This run uses the IHP SG13G2 PDK with a modified .lib file. The gates' delay, capacitance and power values were changed, so the results differ from those of the original IHP SG13G2. The other PDK files (.lef, .gds, wire RC) are unchanged.

==> src/rtl/tnoc_axi_write_id_tracker.sv <==
// Maps wide NoC write IDs onto a small pool of AXI awid slots and restores
// the NoC ID on each B response through a one-entry response register.
module tnoc_axi_write_id_tracker #(
    parameter int MAX_OUTSTANDING = 4,
    parameter int NOC_ID_WIDTH    = 8,
    localparam int SLOT_WIDTH     = (MAX_OUTSTANDING > 1) ? $clog2(MAX_OUTSTANDING) : 1
) (
    input  logic                    clk,
    input  logic                    rst,
    input  logic                    i_aw_valid,
    output logic                    o_aw_ready,
    input  logic [NOC_ID_WIDTH-1:0] i_aw_noc_id,
    output logic                    o_axi_awvalid,
    input  logic                    i_axi_awready,
    output logic [SLOT_WIDTH-1:0]   o_axi_awid,
    input  logic                    i_axi_bvalid,
    output logic                    o_axi_bready,
    input  logic [SLOT_WIDTH-1:0]   i_axi_bid,
    input  logic [1:0]              i_axi_bresp,
    output logic                    o_rsp_valid,
    input  logic                    i_rsp_ready,
    output logic [NOC_ID_WIDTH-1:0] o_rsp_noc_id,
    output logic [1:0]              o_rsp_status,
    output logic [SLOT_WIDTH:0]     o_outstanding,
    output logic                    o_full,
    output logic                    o_err_unknown_bid
);
    localparam logic [SLOT_WIDTH:0] MAX_CNT = (SLOT_WIDTH+1)'(MAX_OUTSTANDING);
    localparam logic [SLOT_WIDTH:0] ONE     = (SLOT_WIDTH+1)'(1);

    logic [MAX_OUTSTANDING-1:0] valid_q, valid_d;
    logic [NOC_ID_WIDTH-1:0]    noc_q [MAX_OUTSTANDING];
    logic [SLOT_WIDTH:0]        cnt_q, cnt_d;
    logic                       rsp_valid_q, rsp_valid_d;
    logic [NOC_ID_WIDTH-1:0]    rsp_id_q, rsp_id_d;
    logic [1:0]                 rsp_st_q, rsp_st_d;
    logic                       err_q;

    logic                       alloc, b_hs, free, known;
    logic [SLOT_WIDTH-1:0]      free_idx;
    logic [NOC_ID_WIDTH-1:0]    bid_noc_id;

    assign o_full        = (cnt_q == MAX_CNT);
    assign o_axi_awvalid = i_aw_valid & ~o_full & ~rst;
    assign o_aw_ready    = i_axi_awready & ~o_full & ~rst;
    assign o_axi_awid    = free_idx;
    assign alloc         = o_axi_awvalid & i_axi_awready;
    assign o_axi_bready  = ~rsp_valid_q | i_rsp_ready;
    assign b_hs          = i_axi_bvalid & o_axi_bready;
    assign free          = b_hs & known;

    // Scan high-to-low so the lowest free index wins.
    always_comb begin
        free_idx = '0;
        for (int i = MAX_OUTSTANDING - 1; i >= 0; i--) begin
            if (!valid_q[i]) free_idx = SLOT_WIDTH'(i);
        end
    end

    // Out-of-range bids never match a slot, so they fall out as unknown.
    always_comb begin
        known      = 1'b0;
        bid_noc_id = '0;
        for (int i = 0; i < MAX_OUTSTANDING; i++) begin
            if (i_axi_bid == SLOT_WIDTH'(i) && valid_q[i]) begin
                known      = 1'b1;
                bid_noc_id = noc_q[i];
            end
        end
    end

    always_comb begin
        valid_d = valid_q;
        for (int i = 0; i < MAX_OUTSTANDING; i++) begin
            if (alloc && free_idx == SLOT_WIDTH'(i)) valid_d[i] = 1'b1;
            if (free && i_axi_bid == SLOT_WIDTH'(i)) valid_d[i] = 1'b0;
        end
        cnt_d = cnt_q;
        if (alloc && !free)      cnt_d = cnt_q + ONE;
        else if (!alloc && free) cnt_d = cnt_q - ONE;
        rsp_valid_d = rsp_valid_q;
        rsp_id_d    = rsp_id_q;
        rsp_st_d    = rsp_st_q;
        if (free) begin
            rsp_valid_d = 1'b1;
            rsp_id_d    = bid_noc_id;
            rsp_st_d    = i_axi_bresp;
        end else if (i_rsp_ready) begin
            rsp_valid_d = 1'b0;
        end
    end

    always_ff @(posedge clk or posedge rst) begin
        if (rst) begin
            valid_q     <= '0;
            cnt_q       <= '0;
            rsp_valid_q <= 1'b0;
            rsp_id_q    <= '0;
            rsp_st_q    <= '0;
            err_q       <= 1'b0;
            for (int i = 0; i < MAX_OUTSTANDING; i++) noc_q[i] <= '0;
        end else begin
            valid_q     <= valid_d;
            cnt_q       <= cnt_d;
            rsp_valid_q <= rsp_valid_d;
            rsp_id_q    <= rsp_id_d;
            rsp_st_q    <= rsp_st_d;
            err_q       <= b_hs & ~known;
            if (alloc) noc_q[free_idx] <= i_aw_noc_id;
        end
    end

    assign o_rsp_valid       = rsp_valid_q;
    assign o_rsp_noc_id      = rsp_id_q;
    assign o_rsp_status      = rsp_st_q;
    assign o_outstanding     = cnt_q;
    assign o_err_unknown_bid = err_q;
endmodule

==> config.mk <==
export PLATFORM = ihp-sg13g2
export DESIGN_NAME = tnoc_axi_write_id_tracker
export DESIGN_NICKNAME = d
export VERILOG_FILES = /design/src/rtl/tnoc_axi_write_id_tracker.sv
export SDC_FILE = /design/constraint.sdc
export NUM_CORES = 1
export LEC_CHECK = 0
export ABC_AREA = 1
export BUFFER_PORTS_ARGS = -buffer_cell sg13g2_buf_4
export CORE_ASPECT_RATIO = 2
export CORE_MARGIN = 17
export CORE_UTILIZATION = 55
export DETAILED_ROUTE_END_ITERATION = 10
export LIB_FILES = /design/modified/sg13g2_stdcell_typ_1p20V_25C.lib
export PLACE_DENSITY = 0.78
export SETUP_SLACK_MARGIN = 0.05
export SLEW_MARGIN = 10
export SYNTH_ARGS = -nofsm -noshare
export SYNTH_HDL_FRONTEND = slang
export SYNTH_SLANG_ARGS = --single-unit
export TNS_END_PERCENT = 100
==> constraint.sdc <==
create_clock -name clk -period 3.1 [get_ports clk]
set_input_delay 0.31 -clock clk [delete_from_list [all_inputs] [get_ports clk]]
set_output_delay 0.31 -clock clk [all_outputs]
set_load 0.05 [all_outputs]
==> ihp-sg13g2_excerpts/config.mk <==
# Some lines of ihp-sg13g2/config.mk
# The design's config.mk overrides what is set with ?=.
export DONT_USE_CELLS += \
sg13g2_lgcp_1 \
sg13g2_sighold \
sg13g2_slgcp_1 \
sg13g2_dfrbp_2
export IO_PLACER_V ?= Metal2
export IO_PLACER_H ?= Metal3
export MIN_ROUTING_LAYER    ?= Metal2
export MAX_ROUTING_LAYER    ?= Metal5
==> ihp-sg13g2_excerpts/tech.lef <==
# Some lines of ihp-sg13g2/lef/sg13g2_tech.lef
LAYER Metal2
  TYPE ROUTING ;
  DIRECTION VERTICAL ;
  PITCH 0.48 ;
  WIDTH 0.20 ;
END Metal2
LAYER Metal3
  TYPE ROUTING ;
  DIRECTION HORIZONTAL ;
  PITCH 0.42 ;
  WIDTH 0.20 ;
END Metal3
LAYER Metal4
  TYPE ROUTING ;
  DIRECTION VERTICAL ;
  PITCH 0.48 ;
  WIDTH 0.20 ;
END Metal4
LAYER Metal5
  TYPE ROUTING ;
  DIRECTION HORIZONTAL ;
  PITCH 0.42 ;
  WIDTH 0.20 ;
END Metal5
# Some lines of ihp-sg13g2/lef/sg13g2_stdcell.lef
SITE CoreSite
  CLASS CORE ;
  SIZE 0.48 BY 3.78 ;
END CoreSite
==> ihp-sg13g2_excerpts/setRC.tcl <==
# Some lines of ihp-sg13g2/setRC.tcl
# Resistance in kohm and capacitance in pF, per um of wire. Final timing uses extracted values instead.
set_layer_rc -layer Metal2 -resistance 2.53519E-03 -capacitance 1.69121E-04
set_layer_rc -layer Metal3 -resistance 1.54329E-03 -capacitance 1.82832E-04
set_layer_rc -layer Metal4 -resistance 6.31424E-04 -capacitance 1.66454E-04
set_layer_rc -layer Metal5 -resistance 6.84051E-04 -capacitance 8.57431E-05
set_wire_rc -signal -resistance 2.07259E-03 -capacitance 1.73072E-04
set_wire_rc -clock -resistance 2.48603E-03 -capacitance 1.44812E-04
==> ihp-sg13g2_excerpts/modified/cells.lib <==
/* modified .lib (not the original values) */
/* Excerpt of the modified library that the flow read. It holds, for a selection of cell families,
   the type with the most total area after synthesis (run 1). Some cells of the worst setup path
   after layout (run 1) are included. Delay tables are given for some arcs of that path, cut to the
   rows and columns near its slews and loads. Further tables are examples, with their first few
   index points only. Other cells, attributes and tables are omitted. */
/* /design/modified/sg13g2_stdcell_typ_1p20V_25C.lib (modified) */
library (sg13g2_stdcell_typ_1p20V_25C) {
  delay_model : table_lookup;
  capacitive_load_unit (1,pf);
  leakage_power_unit : "1pW";
  time_unit : "1ns";
  voltage_unit : "1V";
  nom_voltage : 1.2;
  power_lut_template (POWER_7x7ds1) {
    variable_1 : input_transition_time;
    variable_2 : total_output_net_capacitance;
  }
  lu_table_template (TIMING_DELAY_7x7ds1) {
    variable_1 : input_net_transition;
    variable_2 : total_output_net_capacitance;
  }
  power_lut_template (passive_POWER_7x1ds1) {
    variable_1 : input_transition_time;
  }
  cell (sg13g2_a221oi_1) {
    area : 14.5152;
    cell_leakage_power : 123.128;
    pin (Y) {
      direction : "output";
      function : "!((A1*A2)+(B1*B2)+C1)";
      timing () {
        related_pin : "A1";
        timing_sense : negative_unate;
        timing_type : combinational;
        cell_rise (TIMING_DELAY_7x7ds1) {
          index_1 ("0.0186, 0.0966");
          index_2 ("0.001, 0.0234");
          values ( \
            "0.0918394, 0.264321", \
            "0.116218, 0.290508" \
          );
        }
      }
    }
    pin (A1) {
      direction : "input";
      capacitance : 0.00350053;
      rise_capacitance : 0.00347067;
      fall_capacitance : 0.00353038;
    }
    pin (A2) {
      direction : "input";
      capacitance : 0.00354291;
      rise_capacitance : 0.0035999;
      fall_capacitance : 0.00348594;
    }
    pin (B1) {
      direction : "input";
      capacitance : 0.00345095;
      rise_capacitance : 0.00344113;
      fall_capacitance : 0.00346076;
    }
    pin (B2) {
      direction : "input";
      capacitance : 0.0035643;
      rise_capacitance : 0.00364059;
      fall_capacitance : 0.00348801;
    }
    pin (C1) {
      direction : "input";
      capacitance : 0.00336996;
      rise_capacitance : 0.00346138;
      fall_capacitance : 0.00327855;
    }
  }
  cell (sg13g2_and2_1) {
    area : 9.072;
    cell_leakage_power : 71.5572;
    pin (X) {
      direction : "output";
      function : "(A*B)";
      timing () {
        related_pin : "A";
        timing_sense : positive_unate;
        timing_type : combinational;
        cell_rise (TIMING_DELAY_7x7ds1) {
          index_1 ("0.0186, 0.0966, 0.174");
          index_2 ("0.001, 0.0234");
          values ( \
            "0.079557, 0.162098", \
            "0.118185, 0.201894", \
            "0.143533, 0.228234" \
          );
        }
      }
    }
    pin (A) {
      direction : "input";
      capacitance : 0.00223745;
      rise_capacitance : 0.00223905;
      fall_capacitance : 0.00223585;
    }
    pin (B) {
      direction : "input";
      capacitance : 0.00223179;
      rise_capacitance : 0.00227876;
      fall_capacitance : 0.00218481;
    }
  }
  cell (sg13g2_buf_1) {
    area : 7.2576;
    pin (X) {
      direction : "output";
      function : "A";
      timing () {
        related_pin : "A";
        timing_sense : positive_unate;
        timing_type : combinational;
        cell_fall (TIMING_DELAY_7x7ds1) {
          index_1 ("0.0186, 0.0966, 0.174, 0.3294");
          index_2 ("0.0234, 0.039, 0.0648");
          values ( \
            "0.101418, 0.134208, 0.188158", \
            "0.133608, 0.16646, 0.220453", \
            "0.153656, 0.186611, 0.240748", \
            "0.182914, 0.215779, 0.269976" \
          );
        }
      }
    }
    pin (A) {
      direction : "input";
      capacitance : 0.00248973;
      rise_capacitance : 0.002522;
      fall_capacitance : 0.00245746;
    }
  }
  cell (sg13g2_buf_16) {
    area : 45.36;
    cell_leakage_power : 1246.85;
    pin (X) {
      direction : "output";
      function : "A";
    }
    pin (A) {
      direction : "input";
      capacitance : 0.0187549;
      rise_capacitance : 0.0190694;
      fall_capacitance : 0.0184404;
    }
  }
  cell (sg13g2_dfrbpq_1) {
    area : 48.9888;
    cell_leakage_power : 336.941;
    pin (Q) {
      direction : "output";
      function : "IQ";
      timing () {
        related_pin : "CLK";
        timing_sense : non_unate;
        timing_type : rising_edge;
        cell_rise (TIMING_DELAY_7x7ds1) {
          index_1 ("0.0186, 0.0966, 0.174");
          index_2 ("0.0234, 0.039");
          values ( \
            "0.181676, 0.217195", \
            "0.212956, 0.24857", \
            "0.233905, 0.26951" \
          );
        }
      }
    }
    pin (CLK) {
      direction : "input";
      capacitance : 0.00310204;
      rise_capacitance : 0.00332567;
      fall_capacitance : 0.00284114;
      internal_power () {
        rise_power (passive_POWER_7x1ds1) {
          index_1 ("0.0186, 0.0966, 0.174");
          values ( \
            "0.0104945, 0.0101275, 0.0101526" \
          );
        }
      }
    }
    pin (D) {
      direction : "input";
      capacitance : 0.00158997;
      rise_capacitance : 0.00157867;
      fall_capacitance : 0.00160129;
    }
    pin (RESET_B) {
      direction : "input";
      capacitance : 0.00569706;
      rise_capacitance : 0.00570818;
      fall_capacitance : 0.00568779;
    }
    ff (IQ,IQN) {
      clear : "RESET_B'";
      clocked_on : "CLK";
      next_state : "D";
    }
  }
  cell (sg13g2_inv_1) {
    area : 5.4432;
    cell_leakage_power : 37.1719;
    pin (Y) {
      direction : "output";
      function : "!(A)";
      timing () {
        related_pin : "A";
        timing_sense : negative_unate;
        timing_type : combinational;
        cell_rise (TIMING_DELAY_7x7ds1) {
          index_1 ("0.0186, 0.0966, 0.174");
          index_2 ("0.001, 0.0234, 0.039");
          values ( \
            "0.0263228, 0.108668, 0.164015", \
            "0.0509868, 0.163045, 0.220598", \
            "0.0633079, 0.206118, 0.270383" \
          );
        }
      }
    }
    pin (A) {
      direction : "input";
      capacitance : 0.00324022;
      rise_capacitance : 0.0032987;
      fall_capacitance : 0.00318175;
    }
  }
  cell (sg13g2_mux2_1) {
    area : 18.144;
    cell_leakage_power : 231.559;
    pin (X) {
      direction : "output";
      function : "(!S*A0)+(S*A1)";
      timing () {
        related_pin : "A0";
        timing_sense : positive_unate;
        timing_type : combinational;
        cell_rise (TIMING_DELAY_7x7ds1) {
          index_1 ("0.0186, 0.0966");
          index_2 ("0.001, 0.0234");
          values ( \
            "0.068431, 0.1296", \
            "0.0991918, 0.160649" \
          );
        }
      }
    }
    pin (A0) {
      direction : "input";
      capacitance : 0.00325324;
      rise_capacitance : 0.00330292;
      fall_capacitance : 0.00320355;
    }
    pin (A1) {
      direction : "input";
      capacitance : 0.00337499;
      rise_capacitance : 0.00342447;
      fall_capacitance : 0.00332551;
    }
    pin (S) {
      direction : "input";
      capacitance : 0.00590886;
      rise_capacitance : 0.00596301;
      fall_capacitance : 0.00585472;
    }
  }
  cell (sg13g2_nand2_1) {
    area : 7.2576;
    cell_leakage_power : 84.4954;
    pin (Y) {
      direction : "output";
      function : "!(A*B)";
      internal_power () {
        related_pin : "B";
        rise_power (POWER_7x7ds1) {
          index_1 ("0.0186, 0.0966");
          index_2 ("0.001, 0.0234");
          values ( \
            "0.00111253, 0.00119667", \
            "0.00102552, 0.00111903" \
          );
        }
      }
    }
    pin (A) {
      direction : "input";
      capacitance : 0.00242418;
      rise_capacitance : 0.00245922;
      fall_capacitance : 0.00238914;
    }
    pin (B) {
      direction : "input";
      capacitance : 0.00250162;
      rise_capacitance : 0.00260067;
      fall_capacitance : 0.00240257;
    }
  }
  cell (sg13g2_nand2_2) {
    area : 10.8864;
    pin (Y) {
      direction : "output";
      function : "!(A*B)";
      timing () {
        related_pin : "A";
        timing_sense : negative_unate;
        timing_type : combinational;
        cell_rise (TIMING_DELAY_7x7ds1) {
          index_1 ("0.0186, 0.0966");
          index_2 ("0.001, 0.0468");
          values ( \
            "0.0208537, 0.088427", \
            "0.0397513, 0.131939" \
          );
        }
      }
    }
    pin (A) {
      direction : "input";
      capacitance : 0.00469696;
      rise_capacitance : 0.00477474;
      fall_capacitance : 0.00461919;
    }
    pin (B) {
      direction : "input";
      capacitance : 0.00479903;
      rise_capacitance : 0.00499994;
      fall_capacitance : 0.00459812;
    }
  }
  cell (sg13g2_nand3_1) {
    area : 9.072;
    pin (Y) {
      direction : "output";
      function : "!(A*B*C)";
      timing () {
        related_pin : "A";
        timing_sense : negative_unate;
        timing_type : combinational;
        cell_fall (TIMING_DELAY_7x7ds1) {
          index_1 ("0.0186, 0.0966, 0.174");
          index_2 ("0.039, 0.0648");
          values ( \
            "0.278772, 0.435451", \
            "0.316887, 0.47394", \
            "0.354729, 0.512076" \
          );
        }
      }
    }
    pin (A) {
      direction : "input";
      capacitance : 0.00241901;
      rise_capacitance : 0.00244922;
      fall_capacitance : 0.00238879;
    }
    pin (B) {
      direction : "input";
      capacitance : 0.00252797;
      rise_capacitance : 0.00261652;
      fall_capacitance : 0.00243942;
    }
    pin (C) {
      direction : "input";
      capacitance : 0.0025025;
      rise_capacitance : 0.00260421;
      fall_capacitance : 0.0024008;
    }
  }
  cell (sg13g2_nor2_1) {
    area : 7.2576;
    cell_leakage_power : 91.2159;
    pin (Y) {
      direction : "output";
      function : "!(A+B)";
    }
    pin (A) {
      direction : "input";
      capacitance : 0.00346638;
      rise_capacitance : 0.00343389;
      fall_capacitance : 0.00349887;
    }
    pin (B) {
      direction : "input";
      capacitance : 0.00332773;
      rise_capacitance : 0.00341176;
      fall_capacitance : 0.00324369;
    }
  }
  cell (sg13g2_nor2_2) {
    area : 10.8864;
    pin (Y) {
      direction : "output";
      function : "!(A+B)";
      timing () {
        related_pin : "B";
        timing_sense : negative_unate;
        timing_type : combinational;
        cell_rise (TIMING_DELAY_7x7ds1) {
          index_1 ("0.3294, 0.6408, 1.263");
          index_2 ("0.001, 0.0234");
          values ( \
            "0.0875433, 0.233697", \
            "0.109465, 0.303833", \
            "0.138329, 0.394976" \
          );
        }
      }
    }
    pin (A) {
      direction : "input";
      capacitance : 0.00661578;
      rise_capacitance : 0.00656366;
      fall_capacitance : 0.00666791;
    }
    pin (B) {
      direction : "input";
      capacitance : 0.00638892;
      rise_capacitance : 0.00655628;
      fall_capacitance : 0.00622156;
    }
  }
  cell (sg13g2_o21ai_1) {
    area : 9.072;
    cell_leakage_power : 106.378;
    pin (Y) {
      direction : "output";
      function : "!((A1+A2)*B1)";
      timing () {
        related_pin : "A2";
        timing_sense : negative_unate;
        timing_type : combinational;
        cell_rise (TIMING_DELAY_7x7ds1) {
          index_1 ("0.0186, 0.0966, 0.174");
          index_2 ("0.001, 0.0234");
          values ( \
            "0.0473719, 0.175255", \
            "0.0711969, 0.204114", \
            "0.087919, 0.232304" \
          );
        }
      }
      internal_power () {
        related_pin : "B1";
        rise_power (POWER_7x7ds1) {
          index_1 ("0.0186, 0.0966");
          index_2 ("0.001, 0.0234, 0.039");
          values ( \
            "0.00100116, 0.00130476, 0.00130026", \
            "0.000910496, 0.00116523, 0.00118827" \
          );
        }
      }
    }
    pin (A1) {
      direction : "input";
      capacitance : 0.00357384;
      rise_capacitance : 0.00367203;
      fall_capacitance : 0.00347566;
    }
    pin (A2) {
      direction : "input";
      capacitance : 0.00354104;
      rise_capacitance : 0.00373919;
      fall_capacitance : 0.00334288;
    }
    pin (B1) {
      direction : "input";
      capacitance : 0.00340221;
      rise_capacitance : 0.0034976;
      fall_capacitance : 0.00330682;
    }
  }
  cell (sg13g2_xnor2_1) {
    area : 14.5152;
    cell_leakage_power : 192.819;
    pin (Y) {
      direction : "output";
      function : "!(A^B)";
      timing () {
        related_pin : "A";
        timing_sense : non_unate;
        timing_type : combinational;
        cell_rise (TIMING_DELAY_7x7ds1) {
          index_1 ("0.0186, 0.0966, 0.174");
          index_2 ("0.001, 0.0234");
          values ( \
            "0.0446048, 0.15286", \
            "0.067189, 0.179238", \
            "0.0812187, 0.202021" \
          );
        }
      }
    }
    pin (A) {
      direction : "input";
      capacitance : 0.0047223;
      rise_capacitance : 0.00475018;
      fall_capacitance : 0.00469442;
    }
    pin (B) {
      direction : "input";
      capacitance : 0.00427418;
      rise_capacitance : 0.00429207;
      fall_capacitance : 0.00425629;
    }
  }
}
The following results are with the modified .lib, not the original.
The excerpt's cells in the synthesized netlist (run 1)
{"lib_cell": "dfrbpq_1", "count": 51, "total_area_um2": 2498.4}
{"lib_cell": "o21ai_1", "count": 45, "total_area_um2": 408.2}
{"lib_cell": "nand2_1", "count": 46, "total_area_um2": 333.8}
{"lib_cell": "inv_1", "count": 35, "total_area_um2": 190.5}
{"lib_cell": "a221oi_1", "count": 8, "total_area_um2": 116.1}
{"lib_cell": "nand2_2", "count": 10, "total_area_um2": 108.9}
{"lib_cell": "nor2_1", "count": 14, "total_area_um2": 101.6}
{"lib_cell": "buf_16", "count": 2, "total_area_um2": 90.7}
{"lib_cell": "nand3_1", "count": 6, "total_area_um2": 54.4}
{"lib_cell": "xnor2_1", "count": 3, "total_area_um2": 43.5}
{"lib_cell": "mux2_1", "count": 2, "total_area_um2": 36.3}
{"lib_cell": "nor2_2", "count": 3, "total_area_um2": 32.7}
{"lib_cell": "and2_1", "count": 1, "total_area_um2": 9.1}
{"lib_cell": "types not in the excerpt (12)", "count": 27, "total_area_um2": 324.7}
{"lib_cell": "all cells", "count": 253, "total_area_um2": 4349.0}

Worst setup path after layout (run 1), arc by arc
Extracted parasitics: loads include the wires, and delays are computed at the effective capacitance, not at the whole load.
{"block": "layout_launch", "kind": "register to register", "launch_clk_at_ns": 0.2178}
{"lib_cell": "dfrbpq_1", "arc": "CLK->Q", "edge_in_out": "rise->rise", "wire_delay_in_ns": 0.0000, "input_transition_ns": 0.0461, "fanout": 4, "output_load_pF": 0.0235, "arc_delay_ns": 0.1928}
{"lib_cell": "nor2_2", "arc": "A->Y", "edge_in_out": "rise->fall", "wire_delay_in_ns": 0.0002, "input_transition_ns": 0.0831, "fanout": 3, "output_load_pF": 0.0161, "arc_delay_ns": 0.0817}
{"lib_cell": "nand2_2", "arc": "A->Y", "edge_in_out": "fall->rise", "wire_delay_in_ns": 0.0001, "input_transition_ns": 0.0536, "fanout": 3, "output_load_pF": 0.0117, "arc_delay_ns": 0.0477}
{"lib_cell": "nand3_1", "arc": "A->Y", "edge_in_out": "rise->fall", "wire_delay_in_ns": 0.0001, "input_transition_ns": 0.0420, "fanout": 7, "output_load_pF": 0.0470, "arc_delay_ns": 0.3385}
{"lib_cell": "nor2_2", "arc": "B->Y", "edge_in_out": "fall->rise", "wire_delay_in_ns": 0.0008, "input_transition_ns": 0.4052, "fanout": 3, "output_load_pF": 0.0191, "arc_delay_ns": 0.2205}
{"lib_cell": "nand2_2", "arc": "A->Y", "edge_in_out": "rise->fall", "wire_delay_in_ns": 0.0003, "input_transition_ns": 0.1885, "fanout": 3, "output_load_pF": 0.0128, "arc_delay_ns": 0.1024}
{"lib_cell": "buf_1", "arc": "A->X", "edge_in_out": "fall->fall", "wire_delay_in_ns": 0.0001, "input_transition_ns": 0.0759, "fanout": 8, "output_load_pF": 0.0350, "arc_delay_ns": 0.1493}
{"lib_cell": "buf_1", "arc": "A->X", "edge_in_out": "fall->fall", "wire_delay_in_ns": 0.0006, "input_transition_ns": 0.1072, "fanout": 8, "output_load_pF": 0.0346, "arc_delay_ns": 0.1596}
{"lib_cell": "o21ai_1", "arc": "A2->Y", "edge_in_out": "fall->rise", "wire_delay_in_ns": 0.0005, "input_transition_ns": 0.1060, "fanout": 1, "output_load_pF": 0.0039, "arc_delay_ns": 0.0905}
{"block": "layout_path_end", "t_arrival_ns": 1.6033, "required_ns": 3.2152, "slack_ns": 1.6119}

The following results are with the modified .lib, not the original.
==> impl_metrics.toml, run 1 <==
[detailed_routing]
detail-route-antenna-nets = 0
wl_metal3_microns = 2830
wl_metal2_microns = 4340
drc_errors = 0
vias = 1925
drt-vias-per-instance = 6.13
wl_per_cell_microns = 23.6
drtPass1Iterations = 4
drtIter0Drc = 122
metal4WireLength_microns = 240
wl_microns = 7410

[yosys]
synth_largest_area_cell = "dfrbpq_1"
netlist_area_sq_um = 4350
yosys.area.top_type_share_pct = 57.4
synth_area_leaders = "dfrbpq_1 57%, o21ai_1 9.4%, nand2_1 7.7%"
synth-seq-cells = 51
syn_avg_cell_area_sq_um = 17.2
yosys_warnings = 1
synth_cell_types = 25
synthCells = 253
synth_fp_nets = 271
ys_seq_area_share_pct = 57.4

[floorplanning]
coreArea_sq_um = 7550
fp-row-count = 32
die_x_microns = 96.9
io_pins = 39
start_util_pct = 57.6
die_area_sq_um = 15500
die_h_microns = 160
taps = 0

[clocking]
clockBufferDepth = 2
ctsResizeCount = 0
postCtsSetupBuffers = 0
cts-htree-levels = 3
cts_root_buffer = "buf_4"
clk_latency_ps = 220
ctsHoldBuffers = 0
cts_num_sinks = 51
cts_buffers = 9
cts.clk_slew.worst_paths_ps = 50
cts_tree = "built"

[timing]
rsz0062_at_grt = "no"
setup_viol = 0
finalHoldViolCount = 0
worst_pin_slew_ps = 572
finalMaxSlewViolations = 0
fmax_mhz = 672
relSlewSlack_pct = 77.2
drv_fanout = 0
period_share_pct = 48.0
finalSetupTns_ps = 0
fin_skew_ps = 5.09
period_needed_ps = 1490

[layout]
drive_gt1_share_pct = 20.1
multi_input_area_sq_um = 1420
fillers = 379
final_area_sq_um = 4980
num_antenna_cells = 0
final_common_cell = "dfrbpq_1"
layout.nets = 329
area_delta_synth_final_pct = 14.5
regArea_sq_um = 2500
final_cell_mix = "51 x dfrbpq_1, 47 x buf_4, 46 x nand2_1, 45 x o21ai_1, 40 x inv_1"

[setup_path]
crit_path_end = "noc_q[7]$_DFFE_PP0P_"
crit_required_ps = 3220
critPathLaunch = "o_outstanding[0]$_DFFE_PP0P_"
arrival_ps = 1600
r2r_end = "noc_q[7]$_DFFE_PP0P_"
reg2regPathDepth = 8
cp-end-kind = "flop"
crit_path_start_kind = "flop"
critPathKind = "flop to flop"
r2r_start = "o_outstanding[0]$_DFFE_PP0P_"
worstPathMaxFanout = 8
ff2ff_setup_slack_ps = 1610

[run]
maxCapViolCount = 0

[grt]
grt_max_degree = 9
antenna_found_initial = 0
grt_pass1_vias = 1883
grt_pass1_wl_microns = 12000
grt-ovfl-total = 0
grt_usage_pct = 7.21

[power]
irDropWorstVdd_uv = 3800
power_density_nw_per_um2 = 448
leakage_nw = 117

[outcome]
status = "finished clean"

[place]
dpl_cell_area_sq_um = 4820
port_buffers = 38
dpl.hpwl_microns = 5850
place_congestion = 0.456

[hold_path]
worstHoldPathType = "flop to flop"
==> synthesized netlist by cell type <==
library cell	count
a21o_1	1
a21oi_1	9
a221oi_1	8
a22oi_1	2
and2_1	1
buf_16	2
buf_4	5
buf_8	2
dfrbpq_1	51
inv_1	35
inv_4	1
inv_8	1
mux2_1	2
nand2_1	46
nand2_2	10
nand2b_1	1
nand3_1	6
nand4_1	1
nor2_1	14
nor2_2	3
nor2b_1	2
nor2b_2	1
nor3_1	1
o21ai_1	45
xnor2_1	3
==> power breakdown <==
| part | internal, mW | switching [mW] |
|---|---|---|
| combinational | 0.185 | 0.446 |
| sequential | 1.25 | 0.115 |
| clock | 0.0888 | 0.151 |
| total | 1.52 | 0.712 |
==> final cells by class <==
cell class              instances  area share [%]
flip-flops and latches         51            50.2
clock inverters                 5           0.547
repair buffers                 56            13.7
clock buffers                   9            2.62
multi-input cells             156            28.5
inverters                      37            4.41
==> metal layers <==
metal	vias up	global-route usage (%)	part of all wire, %
Metal1	980	-	-
Metal4	0	0.0933	3.2
Metal2	888	20.8	59
Metal5	-	0	0
Metal3	57	9.31	38
==> flip-flops by register name, summed over array words and instances (netlist names) <==
name	flops
noc_q	32
o_err_unknown_bid	1
o_outstanding	3
o_rsp_noc_id	8
o_rsp_status	2
o_rsp_valid	1
valid_q	4
==> stage by stage <==
| step | util, % | total power, mW | std cells | worst slack [ps] | hold slack [ps] |
|---|---|---|---|---|---|
| 2_1_floorplan | - | 1.80 | 253 | 1390 | 221 |
| 3_3_place_gp | 63.9 | 1.99 | 300 | 1410 | 230 |
| 3_5_place_dp | 63.9 | 2.00 | 300 | 1400 | 235 |
| 4_1_cts | 66.0 | 2.24 | 314 | 1620 | 246 |
| 5_1_grt | 66.0 | 2.35 | 314 | 1470 | 234 |
| 6_report | 66.0 | 2.23 | 314 | 1610 | 245 |
==> worst min-delay path by stage <==
stage	from	end	slack, ps	cells past startpoint
5_1_grt	i_axi_bresp[1]	o_rsp_status[1]$_DFFE_PP0P_	230	2
6_report	noc_q[9]$_DFFE_PP0P_	noc_q[9]$_DFFE_PP0P_	250	2
3_3_place_gp	noc_q[7]$_DFFE_PP0P_	noc_q[7]$_DFFE_PP0P_	230	2
2_1_floorplan	noc_q[7]$_DFFE_PP0P_	noc_q[7]$_DFFE_PP0P_	220	2
3_5_place_dp	noc_q[2]$_DFFE_PP0P_	noc_q[2]$_DFFE_PP0P_	230	2
4_1_cts	noc_q[2]$_DFFE_PP0P_	noc_q[2]$_DFFE_PP0P_	250	2
==> critical path, cell delays in order (launching register included) <==
cell and delay, ps:
dfrbpq_1 190, nor2_2 80, nand2_2 50, nand3_1 340, nor2_2 220, nand2_2 100
buf_1 150, buf_1 160, o21ai_1 90
==> kinds of logic after synthesis <==
family	Yosys count	share of synthesized area, %
and+or+nand+nor	86	16.1
buffers and inverters	46	9.89
muxes	2	0.834
AOI/OAI and AO/OA	65	14.7
xor gates and xnor gates	3	1.00
DFF	51	57.4
Power figures use the tool's default switching activity.
==> run 2: changes to the inputs <==
- ABC_AREA: 1 -> 0
- clock period: 3.1 -> 1.4 ns (I/O delays scaled with it)
The following results are with the modified .lib, not the original.
==> run 2 against run 1 <==
Effect of this change:
- clock skew is 1.0 ps lower
- setup slack worse by 1400 ps
- sequential power increased by 120%
- core utilization increased by 1.9 points
- register-to-register slack lost 1400 ps
- non-clock buffer count is 5 higher
- worst hold slack got worse by 170 ps
- synthesized cell count shrank 17%
- clock power increased by 120%
- sequential cell count is the same
- via count decreased by 13%
- cell count shrank 13%
- critical path type unchanged
==> impl_metrics.toml, run 2 <==
[outcome]
status = "finished clean"

[timing]
finalHoldViolCount = 0
worst_pin_slew_ps = 592
period_needed_ps = 1180
relSlewSlack_pct = 76.4
hold_ws_ps = 71.4
setup_viol = 0
period_share_pct = 84.2
finalMaxSlewViolations = 0
rsz0062_at_grt = "no"
fin_skew_ps = 4.08
fmax_mhz = 848
drv_fanout = 0

[setup_path]
critPathKind = "flop to flop"
reg2regPathDepth = 5
ff2ff_setup_slack_ps = 220
cp-end-kind = "flop"
critPathLaunch = "o_outstanding[0]$_DFFE_PP0P_"
worstPathMaxFanout = 8
r2r_end = "noc_q[20]$_DFFE_PP0P_"
crit_path_start_kind = "flop"
r2r_start = "o_outstanding[0]$_DFFE_PP0P_"
crit_slowest_cell = "buf_1"
cp_cell_sequence = "nor2_1, a21oi_1, nand3_1, buf_1, mux2_1"
crit_buf_inv = 1
arrival_ps = 1300
cpPeakStageDelay_ps = 240
cp_top_family = "simple AND/OR/NAND/NOR gates"
crit_required_ps = 1520

[grt]
grt_max_degree = 9
grt_use_metal4_pct = 0
antenna_found_initial = 0
grt-busiest-layer = "Metal2"
use_metal3_pct = 9.24
grt-ovfl-total = 0
gr-usage-metal2_pct = 20.1
grt_usage_pct = 7.01
grt_pass1_wl_microns = 11600
grt_pass1_vias = 1741

[layout]
area_delta_synth_final_pct = 18.0
largest_register_ffs = 32
drive_gt1_share_pct = 22.7
final_area_sq_um = 5090
num_antenna_cells = 0
layout.nets = 288
fillers = 359
final_cell_mix = "51 x dfrbpq_1, 47 x buf_4, 28 x mux2_1, 19 x nand2_1, 19 x buf_1"
final_common_cell = "dfrbpq_1"
largest_register = "noc_q"

[detailed_routing]
detail-route-antenna-nets = 0
wl_microns = 7160
vias = 1671
wl_per_cell_microns = 26.2
drtIter0Drc = 175
drt-vias-per-instance = 6.12
drtPass1Iterations = 4
drc_errors = 0

[floorplanning]
die_x_microns = 96.6
die_h_microns = 159
io_pins = 39
coreArea_sq_um = 7490
die_area_sq_um = 15400
fp-row-count = 32
taps = 0
start_util_pct = 57.6

[power]
leakage_nw = 114
p_sw_share_pct = 30.0
power_density_nw_per_um2 = 952
irDropWorstVdd_uv = 10000
p_seq_share_pct = 62.2
pwr-share-comb_pct = 27.1
power.share.clock_pct = 10.7
power.internal_mw = 3.39
p_switching_mw = 1.45

[place]
port_buffers = 38
dpl_cell_area_sq_um = 4930
dpl.hpwl_microns = 5680
place_congestion = 0.454

[clocking]
clk_latency_ps = 220
clockBufferDepth = 2
cts_root_buffer = "buf_4"
cts-htree-levels = 3
cts_num_sinks = 51
ctsHoldBuffers = 0
cts_buffers = 9
cts.clk_slew.worst_paths_ps = 50
postCtsSetupBuffers = 0
cts_tree = "built"
ctsResizeCount = 0

[yosys]
synth_cell_types = 25
synth_ff_type = "dfrbpq_1"
synthCells = 211
yosys_warnings = 1
synthTopCellsByCount = "51 x dfrbpq_1, 28 x mux2_1, 19 x nand2_1"
synth_area_leaders = "dfrbpq_1 58%, mux2_1 12%, nand3_1 3.8%"
yosysMostFrequentCell = "dfrbpq_1"
synth_fp_nets = 229
synth-seq-cells = 51
netlist_area_sq_um = 4310
ys_seq_area_share_pct = 58.0
yosys.area.top_type_share_pct = 58.0
syn_avg_cell_area_sq_um = 20.4
synth_largest_area_cell = "dfrbpq_1"

[run]
maxCapViolCount = 0

[hold_path]
whs_path_depth = 3
min_to = "o_err_unknown_bid$_DFF_PP0_"
worstHoldPathType = "input port to flop"
hp-start = "i_axi_bvalid"
## run 2: stage by stage
stage	TNS (ps)	std cells	worst slack [ps]	total power, mW	utilization (%)
final	0	273	221	4.84	67.9
after CTS	0	273	209	4.87	67.9
after detailed placement	0	259	222	4.36	65.8
after global routing	0	273	105	5.10	67.9
after global placement	0	259	255	4.32	65.8
after floorplan	-163	211	-81.6	3.86	-
## run 2: worst max-delay path by stage
stage | slack [ps] | cells past startpoint | end
2_1_floorplan | -80 | 3 | o_aw_ready
3_3_place_gp | 250 | 6 | noc_q[1]$_DFFE_PP0P_
3_5_place_dp | 220 | 5 | noc_q[20]$_DFFE_PP0P_
4_1_cts | 210 | 5 | noc_q[20]$_DFFE_PP0P_
5_1_grt | 110 | 5 | noc_q[20]$_DFFE_PP0P_
6_report | 220 | 5 | noc_q[20]$_DFFE_PP0P_
## run 2: power by group through the flow
stage / clock [mW] / combinational, mW / sequential (mW)
finish: 0.519 / 1.31 / 3.01
global placement: 0 / 1.30 / 3.02
floorplan: 0 / 0.658 / 3.20
CTS: 0.532 / 1.33 / 3.01
detailed placement: 0 / 1.32 / 3.04
global route: 0.589 / 1.44 / 3.06
## run 2: final cells by class
| type | instances | area, sq um | area share [%] |
|---|---|---|---|
| clock inverters | 5 | 27.2 | 0.535 |
| flip-flops and latches | 51 | 2500 | 49.1 |
| repair buffers | 61 | 726 | 14.3 |
| clock buffers | 9 | 131 | 2.57 |
| inverters | 6 | 34.5 | 0.678 |
| multi-input cells | 141 | 1670 | 32.8 |
## run 2: routing by layer
metal   wire [microns]  vias up
Metal1               -      909
Metal2            4250      725
Metal3            2740       34
Metal4             153        3
Metal5              16        -
## run 2: worst register-to-register path, delay by kind of cell, from the launching register on
kind | cells | stage delay, ps
DFF | 1 | 190
AOI/OAI and AO/OA | 1 | 180
muxes | 1 | 200
and+or+nand+nor | 2 | 280
buffers and inverters | 1 | 240
## run 2: cell families (layout without fill, tap and decap cells)
logic type	count (synthesis)	count (layout)	share of synthesized area (%)
and+or+nand+nor	65	65	13.2
DFF	51	51	58.0
muxes	37	37	16.4
AOI/OAI and AO/OA	35	35	7.82
buffers and inverters	19	81	3.33
xor gates and xnor gates	4	4	1.35
==> run 3: changes to the inputs <==
- CORE_UTILIZATION: 55 -> 51
- PLACE_DENSITY: 0.78 -> 0.76
- clock period: 1.4 -> 1 ns (I/O delays scaled with it)
The following results are with the modified .lib, not the original.
==> run 3 against run 2 <==
Effect of this change:
- the run now ends with setup timing unresolved
- global-route usage decreased by 0.051 points
- wire length is 8.6% higher
- core utilization up 1.9 points
- clock power up 40%
- critical endpoint is now noc_q[26]$_DFFE_PP0P_
- count of clock-buffer cells in the layout did not move
- sequential share of layout area shrank 4.3 points
- worst hold slack got worse by 45 ps
- highest routed layer is now Metal4
- non-clock buffer count increased by 34
- critical path type unchanged
- maximum frequency rose by 16%
- power up 48%
==> impl_metrics.toml, run 3 (synthesized netlist as in run 2, its figures left out) <==
[outcome]
status = "complete, but fails checks"
violations = "setup timing"

[grt]
grt-busiest-layer = "Metal2"
gr-usage-metal2_pct = 20.4
grt_pass1_wl_microns = 11700
grt-ovfl-total = 0
antenna_found_initial = 0
grt_max_degree = 9
use_metal3_pct = 8.61
grt_pass1_vias = 1777
grt_usage_pct = 6.96
grt_use_metal4_pct = 0.148

[layout]
area_delta_synth_final_pct = 29.9
final_common_cell = "buf_4"
final_cell_mix = "46 x buf_4, 45 x dfrbpq_1, 36 x buf_1, 28 x mux2_1, 18 x nand3_1"
largest_register = "noc_q"
fillers = 367
num_antenna_cells = 0
drive_gt1_share_pct = 32.2
largest_register_ffs = 32
finalNonFillerCells = 307
layout.nets = 322
final_core_util_pct = 69.8

[setup_path]
crit_required_ps = 1130
crit_slowest_cell = "dfrbpq_2"
worstPathMaxFanout = 6
cp_top_family = "buffers and inverters"
cp_cell_sequence = "nor2_2, buf_2, buf_1, a21oi_1, o21ai_1, buf_1, buf_8, mux2_1"
cp-end-kind = "flop"
crit_path_start_kind = "flop"
arrival_ps = 1150
crit_buf_inv = 4
cpPeakStageDelay_ps = 160
critPathKind = "flop to flop"
path_common_cell = "buf_1"

[detailed_routing]
detail-route-antenna-nets = 0
drt-vias-per-instance = 6.01
wl_per_cell_microns = 25.3
drtPass1Iterations = 4
drc_errors = 0
drtIter0Drc = 103
wl_microns = 7770
vias = 1845

[clocking]
cts_root_buffer = "buf_4"
cts-htree-levels = 3
ctsHoldBuffers = 0
cts_num_sinks = 51
clk_latency_ps = 230
cts.clk_slew.worst_paths_ps = 50
cts_buffers = 9
cts_tree = "built"
clockBufferDepth = 2

[floorplanning]
die_area_sq_um = 16200
io_pins = 39
fp-row-count = 33
coreArea_sq_um = 8020
taps = 0
die_x_microns = 99.0
start_util_pct = 53.7
die_h_microns = 164

[power]
power_density_nw_per_um2 = 1280
irDropWorstVdd_uv = 8280
leakage_nw = 126

[place]
dpl.hpwl_microns = 5930
port_buffers = 38
place_congestion = 0.455
dp_cells = 274
dp_slack_ps = -33.1

[run]
maxCapViolCount = 0

[timing]
rsz0062_at_grt = "yes"
finalSetupTns_ps = -83.8
finalHoldViolCount = 0
finalMaxSlewViolations = 0
fmax_mhz = 987
setup_slack_ps = -13.4
setup_viol = 9
worst_pin_slew_ps = 241
period_share_pct = 101
fin_skew_ps = 5.09
relSlewSlack_pct = 90.4
drv_fanout = 0
period_needed_ps = 1010

[hold_path]
worstHoldPathType = "input port to flop"
[run 3: worst paths after layout]
path	start	end	slack [ps]	cells after the start
max	o_outstanding[1]$_DFFE_PP0P_	noc_q[26]$_DFFE_PP0P_	-10	8
min	i_axi_bvalid	o_err_unknown_bid$_DFF_PP0_	30	3
min in group asynchronous	rst	o_outstanding[0]$_DFFE_PP0P_	290	3
max reg2reg	o_outstanding[1]$_DFFE_PP0P_	noc_q[26]$_DFFE_PP0P_	-10	8
max in group asynchronous	rst	noc_q[21]$_DFFE_PP0P_	410	4
min reg2reg	o_rsp_noc_id[1]$_DFFE_PP0P_	o_rsp_noc_id[1]$_DFFE_PP0P_	240	2
[run 3: metal layers]
layer   up-vias  share of wire, %  wire length, microns
Metal1      978                 -                     -
Metal2      822                60                  4650
Metal5        -                 0                     0
Metal4        0               3.3                   255
Metal3       45                37                  2860
[run 3: final cells by class]
cell class              count  area [sq um]  share of cell area [%]
flip-flops and latches     51          2510                    44.8
multi-input cells         141          1730                    30.8
repair buffers             95          1170                    20.9
clock buffers               9           131                    2.33
inverters                   6          34.5                   0.615
clock inverters             5          27.2                   0.486
[run 3: repair_timing]
item	4_1_cts	5_1_grt
setup endpoints to repair	37	50
setup buffers	3	16
pin swaps	5	7
gates resized for setup	15	16
[run 3: stage by stage]
stage / hold WS (ps) / cell area (sq um) / total power, mW
floorplan: 182 / 4380 / 5.47
CTS: 15.1 / 5420 / 7.06
detailed placement: 230 / 5170 / 6.22
global placement: 227 / 5170 / 6.16
finish: 26.3 / 5600 / 7.18
global route: 5.57 / 5600 / 7.55
[run 3: worst reg2reg max path, stage delays in order (launching register included)]
cell and delay [ps]:
dfrbpq_2 160, nor2_2 80, buf_2 90, buf_1 80, a21oi_1 110, o21ai_1 70, buf_1 110, buf_8 90
mux2_1 140
[run 3: power breakdown]
group,total (mW),switching (mW),internal (mW)
Combinational,2.25,1.37,0.886
Sequential,4.20,0.359,3.84
Clock,0.726,0.451,0.275
Total,7.18,2.18,5.00
